File: src/rtl/upower_seq_ctrl_if.sv
`default_nettype none
// ============================================================================
// upower_seq_ctrl_if : control/handshake bundle between the core and the
//                      uPOWER phase sequencer.
// Rev 1.0
// ============================================================================
interface upower_seq_ctrl_if #(
  parameter int CNT_W = 32,
  parameter int PC_W  = 32
);
  logic             start;
  logic             step_mode;
  logic             step;
  logic             halt_req;
  logic [5:0]       opcode;
  logic             is_mem;
  logic             wb_en;
  logic             imem_ready;
  logic             dmem_ready;
  logic [PC_W-1:0]  pc;
  logic [PC_W-1:0]  bp_addr;
  logic             imem_req;
  logic             ir_we;
  logic             alu_en;
  logic             dmem_req;
  logic             rf_we;
  logic             pc_we;
  logic             busy;
  logic             halted;
  logic             err;
  logic [CNT_W-1:0] retired;

  modport master (
    output start, step_mode, step, halt_req, opcode, is_mem, wb_en,
           imem_ready, dmem_ready, pc, bp_addr,
    input  imem_req, ir_we, alu_en, dmem_req, rf_we, pc_we, busy, halted,
           err, retired
  );

  modport slave (
    input  start, step_mode, step, halt_req, opcode, is_mem, wb_en,
           imem_ready, dmem_ready, pc, bp_addr,
    output imem_req, ir_we, alu_en, dmem_req, rf_we, pc_we, busy, halted,
           err, retired
  );
endinterface
`default_nettype wire

File: src/rtl/upower_seq_ctrl.sv
`default_nettype none
// ============================================================================
// upower_seq_ctrl : multi-cycle FETCH/DECODE/EXEC/MEM/WB phase sequencer
//                   with run/halt/single-step and retired-instruction count.
// Optional macro  : UPOWER_SEQ_BREAKPOINT_EN (PC breakpoint pauses in DECODE)
// Rev 1.0
// ============================================================================
module upower_seq_ctrl #(
  parameter int         CNT_W    = 32,
  parameter int         PC_W     = 32,
  parameter logic [5:0] HALT_OPC = 6'd0,
  parameter int         MAX_WAIT = 15
) (
  input wire               clock,
  input wire               reset_n,
  upower_seq_ctrl_if.slave bus
);

  localparam int                WAIT_W    = $clog2(MAX_WAIT + 1);
  localparam logic [WAIT_W-1:0] WAIT_LAST = WAIT_W'(MAX_WAIT - 1);

  typedef enum logic [2:0] {
    S_IDLE   = 3'd0,
    S_FETCH  = 3'd1,
    S_DECODE = 3'd2,
    S_EXEC   = 3'd3,
    S_MEM    = 3'd4,
    S_WB     = 3'd5,
    S_PAUSE  = 3'd6,
    S_HALT   = 3'd7
  } state_t;

  state_t            state_q, state_d;
  logic [WAIT_W-1:0] wait_q, wait_d;
  logic [CNT_W-1:0]  retired_q, retired_d;
  logic              err_q, err_d;

`ifdef UPOWER_SEQ_BREAKPOINT_EN
  logic bp_skip_q, bp_skip_d;

  always_ff @(posedge clock or negedge reset_n) begin
    if (!reset_n) bp_skip_q <= 1'b0;
    else          bp_skip_q <= bp_skip_d;
  end
`else
  wire w_unused_bp = ^{bus.pc, bus.bp_addr};
`endif

  always_ff @(posedge clock or negedge reset_n) begin
    if (!reset_n) begin
      state_q   <= S_IDLE;
      wait_q    <= '0;
      retired_q <= '0;
      err_q     <= 1'b0;
    end else begin
      state_q   <= state_d;
      wait_q    <= wait_d;
      retired_q <= retired_d;
      err_q     <= err_d;
    end
  end

  always_comb begin
    state_d      = state_q;
    wait_d       = wait_q;
    retired_d    = retired_q;
    err_d        = err_q;
`ifdef UPOWER_SEQ_BREAKPOINT_EN
    bp_skip_d    = bp_skip_q;
`endif
    bus.imem_req = 1'b0;
    bus.ir_we    = 1'b0;
    bus.alu_en   = 1'b0;
    bus.dmem_req = 1'b0;
    bus.rf_we    = 1'b0;
    bus.pc_we    = 1'b0;

    case (state_q)
      S_IDLE: begin
        if (bus.start) state_d = S_FETCH;
      end
      S_FETCH: begin
        bus.imem_req = 1'b1;
        if (bus.imem_ready) begin
          bus.ir_we = 1'b1;
          state_d   = S_DECODE;
        end else if (wait_q == WAIT_LAST) begin
          state_d = S_HALT;
          err_d   = 1'b1;
        end else begin
          wait_d = wait_q + 1'b1;
        end
      end
      S_DECODE: begin
`ifdef UPOWER_SEQ_BREAKPOINT_EN
        // A breakpoint hit arms a one-shot skip so the resumed fetch of the
        // same PC executes instead of pausing again.
        bp_skip_d = 1'b0;
        if (bus.opcode == HALT_OPC) begin
          state_d = S_HALT;
        end else if ((bus.pc == bus.bp_addr) && !bp_skip_q) begin
          state_d   = S_PAUSE;
          bp_skip_d = 1'b1;
        end else begin
          state_d = S_EXEC;
        end
`else
        if (bus.opcode == HALT_OPC) state_d = S_HALT;
        else                        state_d = S_EXEC;
`endif
      end
      S_EXEC: begin
        bus.alu_en = 1'b1;
        state_d    = bus.is_mem ? S_MEM : S_WB;
      end
      S_MEM: begin
        bus.dmem_req = 1'b1;
        if (bus.dmem_ready) begin
          state_d = S_WB;
        end else if (wait_q == WAIT_LAST) begin
          state_d = S_HALT;
          err_d   = 1'b1;
        end else begin
          wait_d = wait_q + 1'b1;
        end
      end
      S_WB: begin
        bus.pc_we = 1'b1;
        bus.rf_we = bus.wb_en;
        retired_d = retired_q + 1'b1;
        if (bus.halt_req)       state_d = S_HALT;
        else if (bus.step_mode) state_d = S_PAUSE;
        else                    state_d = S_FETCH;
      end
      S_PAUSE: begin
        if (bus.halt_req)  state_d = S_HALT;
        else if (bus.step) state_d = S_FETCH;
      end
      S_HALT: begin
        if (bus.start) begin
          state_d = S_FETCH;
          err_d   = 1'b0;
        end
      end
      default: state_d = S_IDLE;
    endcase

    if (state_d != state_q) wait_d = '0;
  end

  assign bus.busy    = !((state_q == S_IDLE) || (state_q == S_HALT) || (state_q == S_PAUSE));
  assign bus.halted  = (state_q == S_HALT);
  assign bus.err     = err_q;
  assign bus.retired = retired_q;

endmodule
`default_nettype wire

File: src/flat_wrapper.sv
// flat-port wrapper written by rule: the top's interface ports become plain ports
module upower_seq_ctrl_flat 
#(
  parameter int         CNT_W    = 32,
  parameter int         PC_W     = 32,
  parameter logic [5:0] HALT_OPC = 6'd0,
  parameter int         MAX_WAIT = 15
)
  (clock, reset_n, bus_start, bus_step_mode, bus_step, bus_halt_req, bus_opcode, bus_is_mem, bus_wb_en, bus_imem_ready, bus_dmem_ready, bus_pc, bus_bp_addr, bus_imem_req, bus_ir_we, bus_alu_en, bus_dmem_req, bus_rf_we, bus_pc_we, bus_busy, bus_halted, bus_err, bus_retired);
  upower_seq_ctrl_if #(.CNT_W(CNT_W), .PC_W(PC_W)) bus_i ();
  input wire clock;
  input wire reset_n;
  input wire logic [$bits(bus_i.start)-1:0] bus_start;
  input wire logic [$bits(bus_i.step_mode)-1:0] bus_step_mode;
  input wire logic [$bits(bus_i.step)-1:0] bus_step;
  input wire logic [$bits(bus_i.halt_req)-1:0] bus_halt_req;
  input wire logic [$bits(bus_i.opcode)-1:0] bus_opcode;
  input wire logic [$bits(bus_i.is_mem)-1:0] bus_is_mem;
  input wire logic [$bits(bus_i.wb_en)-1:0] bus_wb_en;
  input wire logic [$bits(bus_i.imem_ready)-1:0] bus_imem_ready;
  input wire logic [$bits(bus_i.dmem_ready)-1:0] bus_dmem_ready;
  input wire logic [$bits(bus_i.pc)-1:0] bus_pc;
  input wire logic [$bits(bus_i.bp_addr)-1:0] bus_bp_addr;
  output wire logic [$bits(bus_i.imem_req)-1:0] bus_imem_req;
  output wire logic [$bits(bus_i.ir_we)-1:0] bus_ir_we;
  output wire logic [$bits(bus_i.alu_en)-1:0] bus_alu_en;
  output wire logic [$bits(bus_i.dmem_req)-1:0] bus_dmem_req;
  output wire logic [$bits(bus_i.rf_we)-1:0] bus_rf_we;
  output wire logic [$bits(bus_i.pc_we)-1:0] bus_pc_we;
  output wire logic [$bits(bus_i.busy)-1:0] bus_busy;
  output wire logic [$bits(bus_i.halted)-1:0] bus_halted;
  output wire logic [$bits(bus_i.err)-1:0] bus_err;
  output wire logic [$bits(bus_i.retired)-1:0] bus_retired;
  assign bus_i.start = bus_start;
  assign bus_i.step_mode = bus_step_mode;
  assign bus_i.step = bus_step;
  assign bus_i.halt_req = bus_halt_req;
  assign bus_i.opcode = bus_opcode;
  assign bus_i.is_mem = bus_is_mem;
  assign bus_i.wb_en = bus_wb_en;
  assign bus_i.imem_ready = bus_imem_ready;
  assign bus_i.dmem_ready = bus_dmem_ready;
  assign bus_i.pc = bus_pc;
  assign bus_i.bp_addr = bus_bp_addr;
  assign bus_imem_req = bus_i.imem_req;
  assign bus_ir_we = bus_i.ir_we;
  assign bus_alu_en = bus_i.alu_en;
  assign bus_dmem_req = bus_i.dmem_req;
  assign bus_rf_we = bus_i.rf_we;
  assign bus_pc_we = bus_i.pc_we;
  assign bus_busy = bus_i.busy;
  assign bus_halted = bus_i.halted;
  assign bus_err = bus_i.err;
  assign bus_retired = bus_i.retired;
  upower_seq_ctrl #(.CNT_W(CNT_W), .PC_W(PC_W), .HALT_OPC(HALT_OPC), .MAX_WAIT(MAX_WAIT)) u_core (.clock(clock), .reset_n(reset_n), .bus(bus_i));
endmodule
File: config.mk
export PLATFORM = asap7
export DESIGN_NAME = upower_seq_ctrl_flat
export DESIGN_NICKNAME = d
export VERILOG_FILES = /design/src/rtl/upower_seq_ctrl_if.sv /design/src/rtl/upower_seq_ctrl.sv /design/src/flat_wrapper.sv
export SDC_FILE = /design/constraint.sdc
export NUM_CORES = 1
export LEC_CHECK = 0
export ABC_AREA = 1
export BUFFER_PORTS_ARGS = -buffer_cell BUFx4_ASAP7_75t_R
export CORE_ASPECT_RATIO = 1.75
export CORE_MARGIN = 2
export CORE_UTILIZATION = 47
export CORNER = WC
export CTS_CLUSTER_DIAMETER = 50
export DETAILED_ROUTE_END_ITERATION = 10
export PLACE_DENSITY = 0.76
export SYNTH_ARGS = -nofsm -noshare
export SYNTH_HDL_FRONTEND = slang
export SYNTH_SLANG_ARGS = --single-unit
File: constraint.sdc
# times in ps, capacitances in fF
create_clock -name clock -period 450 [get_ports clock]
set_input_delay 67.5 -clock clock [delete_from_list [all_inputs] [get_ports clock]]
set_output_delay 67.5 -clock clock [all_outputs]
set_load 1 [all_outputs]
Word-level counts from Yosys, hierarchy flattened
Cells that the tools add are included.
- input port bits: 80
- register bits after elaboration: 40
- logic and storage cells: 58
- reductions and logical operators: 10
- $add $sub $neg: 2
- mux-type cells: 28
- eq/ne operators: 14
- operator list (operator ; count):
    adder 32 x 1 -> 32 bit (second input constant) ; 1
    2-to-1 mux 3 bit ; 9
    one-hot mux 3 bit (7 select lines) ; 1
    2-to-1 mux 4 bit ; 4
    equality test 3 bit (second input constant) ; 4
    2-to-1 mux 1 bit ; 12
    one-hot mux 4 bit (2 select lines) ; 1
    equality test 3 x 2 -> 1 bit (second input constant) ; 2
    logical NOT 6 bit ; 1
    != test 2 bit (second input constant) ; 3
    != test 3 x 2 -> 1 bit (second input constant) ; 2
    nonzero test 3 bit ; 2
    adder 4 x 1 -> 4 bit (second input constant) ; 1
    equality test 4 bit (second input constant) ; 1
    AND reduction 4 bit ; 1
    equality test 3 x 1 -> 1 bit (second input constant) ; 1
    logical NOT 3 bit ; 1
    != test 3 bit ; 1
    one-hot mux 1 bit (3 select lines) ; 1
    AND reduction 3 bit ; 1
    logical OR 1 bit ; 2
    OR reduction 2 bit ; 1
    logical NOT 1 bit ; 1

Logic depth before layout (Yosys ltp)
- depth in word-level cells: 7
- depth in mapped cells: 11
- depth with buffers taken out: 10

Worst setup path after synthesis
No wires, ideal clock.
- kind: flip-flop to flip-flop
- from: register u_core.state_q[1]
- to: register u_core.retired_q[18], in the netlist u_core.bus.retired[18]
- path slack: -19.0 ps
- setup time: 38.5 ps
- buffers on the path: 3
- period minus slack after synthesis: 469.0 ps
- data arrival time: 430.6 ps
- cell stages (with the launch flop): 12
- data required time: 411.5 ps
- cells stage by stage: DFFASRHQNx1 BUFx12f INVx8 NOR2x2 NAND2x2 NOR2x2 AND3x1 BUFx6f AND3x4 BUFx12f NAND2x2 XOR2x1
- word-level cells in the longest chain between the ends: 1
- RTL lines (what ; line ; text):
    from (decl) ; upower_seq_ctrl.sv:33 ; state_t state_q, state_d;
    from (signal assigned) ; upower_seq_ctrl.sv:56 ; state_q <= state_d;
    equality test 3 bit ; upower_seq_ctrl.sv:78 ; case (state_q)
    to (signal assigned) ; upower_seq_ctrl.sv:58 ; retired_q <= retired_d;
    to (decl) ; upower_seq_ctrl.sv:35 ; logic [CNT_W-1:0] retired_q, retired_d;
Every way passes these cells.
A chain may end at the register's enable or synchronous reset.

Final worst setup path
- from: register u_core.state_q[1]
- to: register u_core.retired_q[14], in the netlist u_core.bus.retired[14]
Same word-level chain as after synthesis.

==> flow_summary_export.csv <==
group,metric,value,unit
status,outcome,"completed",
route,via_per_inst,5.39,
sta,period_share,0.984,
route,detail-route-antenna-nets,0,
pwr,power_leakage,683,nW
setup_path,cp.required,503,ps
clocking,clk_pin_slew,33,ps
clocking,htree_levels,2,
setup_path,rr_worst_depth,10,
layout,nets,549,
worst_hold_path,hp-start,"bus_start",
synth,netlist_area,44.6,um^2
route,m4WireLength,79,um
setup_path,reg2reg_from,"u_core.state_q[1]",
sta,fin_skew,4.85,ps
grt,grt_pass1_vias,3147,
job,max-cap-violations,0,
sta,rsz0062_at_grt,"yes",
sta,fin_crit,443,ps
setup_path,cp.arrival,496,ps
sta,tightest_slew,152,ps
route,dr.pass1.iters,4,
die,ios,121,
setup_path,crit_type,"reg2reg",
clocking,clk_latency,81,ps
pwr,totalPowerFinal,0.000364,W
route,wl_per_cell,1.57,um
grt,grt_max_degree,41,
clocking,clockBufferDepth,2,
placed_design,port-buffer-count,56,
synth,synth_cells,332,
setup_path,timing.rr.end,"u_core.bus.retired[14]",
setup_path,critPathMaxFanout,5,
worst_hold_path,hold_depth,2,
sta,finalHoldViolations,0,
grt,grt_pass1_wl,1450,um
die,initial_core_util,0.482,
layout,layout_common_cells,"BUFx4 (61), INVx1 (58), NOR2x1 (55)",
synth,yosysSeqAreaShare,0.340,
worst_hold_path,hold_end,"u_core.bus.err",
layout,drive_above_1_share,0.343,
route,dr_total_vias,3038,
route,routed_wl,885,um
synth,ys_top_cells_by_area,"DFFASRHQNx1 (34%), NOR2x1 (11%), NAND2x1 (7.9%)",
clocking,cts_buffers,5,
route,wl_m3,510,um
synth,syn_area_per_cell,0.134,um^2
route,remaining_drc_errors,0,
synth,synth_top_area_frac,0.340,
layout,syn_to_final_growth,30.6,%
synth,yosysTopAreaCell,"DFFASRHQNx1",
pwr,ir_worst_vdd,0.00210,V
die,core_area,92.5,um^2
placed_design,dp_hpwl,748,um
layout,n_antenna_cell,0,
die,die_area,192,um^2
clocking,ctsHoldBuffers,0,
setup_path,critPathMaxStageDelay,99,ps
clocking,cts_sinks,40,
placed_design,gp_congestion,0.566,
layout,final_common_cell,"BUFx4",
grt,overflow,0,
sta,fmax,2.26,GHz
sta,maxSlewHeadroom,0.526,
grt,grtUsageTotal,0.0586,
worst_hold_path,hp-class,"in2reg",
synth,ys_types,34,
layout,fin_util,0.629,
route,first_iter_violations,60,
sta,timing.final.max_slew_violations,0,
die,rows,47,
sta,setup_viol,0,
clocking,cts_tree,"done",
setup_path,critPathCaptureType,"register",
setup_path,slowest_stage,"DFFASRHQNx1",
layout,fillerInstances,514,
synth,synth_seq_cells,40,
die,die_y,16.9,um
setup_path,regToRegSetupSlack,7,ps
synth,synth_warnings,1,
setup_path,path_cells,"BUFx6f, INVx8, NOR2x2, NAND2x2, NOR2x2, AND3x2, BUFx2, AND3x1, NOR2x1, NOR2x1",
route,wl_m2,265,um
clocking,cts_root_buf,"BUFx4",
die,die-width,11.4,um
setup_path,start_kind,"register",
sta,timing.hold.ws,4.57,ps
pwr,powerDensity,6250,nW/um^2
sta,fin_tns_setup,0,ps
==> area by class of cell <==
cell class	instances	area, um^2	share of cell area
flip-flops and latches	40	15.2	0.261
inverters	62	2.93	0.0504
multi-input cells	223	25.7	0.442
repair buffers	97	9.04	0.155
tie cells	40	1.75	0.0301
clock buffers	8	0.831	0.0143
well taps	94	2.74	0.0471
==> synthesized netlist by cell type, drive strengths merged <==
master / n
DFFASRHQN: 40
INV: 62
OA31: 1
AOI211: 1
AND5: 1
NAND3: 22
OR3: 2
AND3: 14
AND4: 1
NOR2: 59
NAND2: 44
AND2: 13
AOI22: 2
XNOR2: 1
NOR3: 13
OA21: 6
BUF: 6
TIEHI: 1
AO21: 3
OAI21: 10
AOI21: 11
XOR2: 19
==> worst max-delay path, delay by kind of cell (launching register included) <==
| kind | cells | cell delay [ps] |
|---|---|---|
| flops | 1 | 99 |
| buf+inv | 3 | 92 |
| simple gates | 7 | 221 |
==> kinds of logic (layout without fill, tap and decap cells) <==
family          count (synthesis)  after routing  synth area share
flops                          40             40             0.340
other cells                     1             40          0.000981
compound gates                 34             34            0.0900
buf+inv                        68            167            0.0900
xor+xnor                       20             20            0.0729
simple gates                  169            169             0.406
==> how the worst max path moves through the flow <==
stage	startpoint	to	slack (ps)	cells after the start
floorplan	u_core.state_q[1]	u_core.bus.retired[18]	-19	11
global placement	u_core.state_q[1]	u_core.wait_q[3]	8	11
detailed placement	u_core.state_q[1]	u_core.wait_q[0]	3	11
CTS	u_core.state_q[1]	u_core.wait_q[2]	3	9
global route	u_core.state_q[1]	u_core.bus.retired[14]	-6	10
finish	u_core.state_q[1]	u_core.bus.retired[14]	7	10
==> what timing repair did <==
item	CTS	global route
gates cloned	1	0
pin swaps	0	6
endpoints found under the setup margin	10	13
resized for setup	9	4
setup buffers	9	4
==> report_power, final <==
group	internal [W]	switching [W]	total [W]
clock	0.0000249	0.0000262	0.0000511
sequential	0.0000674	0.00000614	0.0000736
combinational	0.000103	0.000135	0.000239
total	0.000195	0.000168	0.000364
==> registers in the layout, summed over array words and instances (netlist names) <==
| register | flops |
|---|---|
| u_core.bus.retired | 32 |
| u_core.wait_q | 4 |
| u_core.state_q | 3 |
| u_core.bus.err | 1 |
==> metrics by stage <==
step	worst slack, ps	cell area (um^2)	std cells
2_1_floorplan	-19.0	46.3	371
3_3_place_gp	7.92	56.0	544
3_5_place_dp	3.30	56.0	544
4_1_cts	2.66	57.8	561
5_1_grt	-6.43	58.2	564
6_report	7.21	58.2	564
==> per-layer routing <==
layer  global-route usage  up-vias  share of wire
M4                 0.0224       30          0.089
M1                      -     1246              -
M7                      0        -              0
M5                 0.0187        0          0.034
M6                      0        0              0
M3                  0.142      123           0.58
M2                 0.0965     1639           0.30
Note: power is estimated with default switching activity, not from simulation.
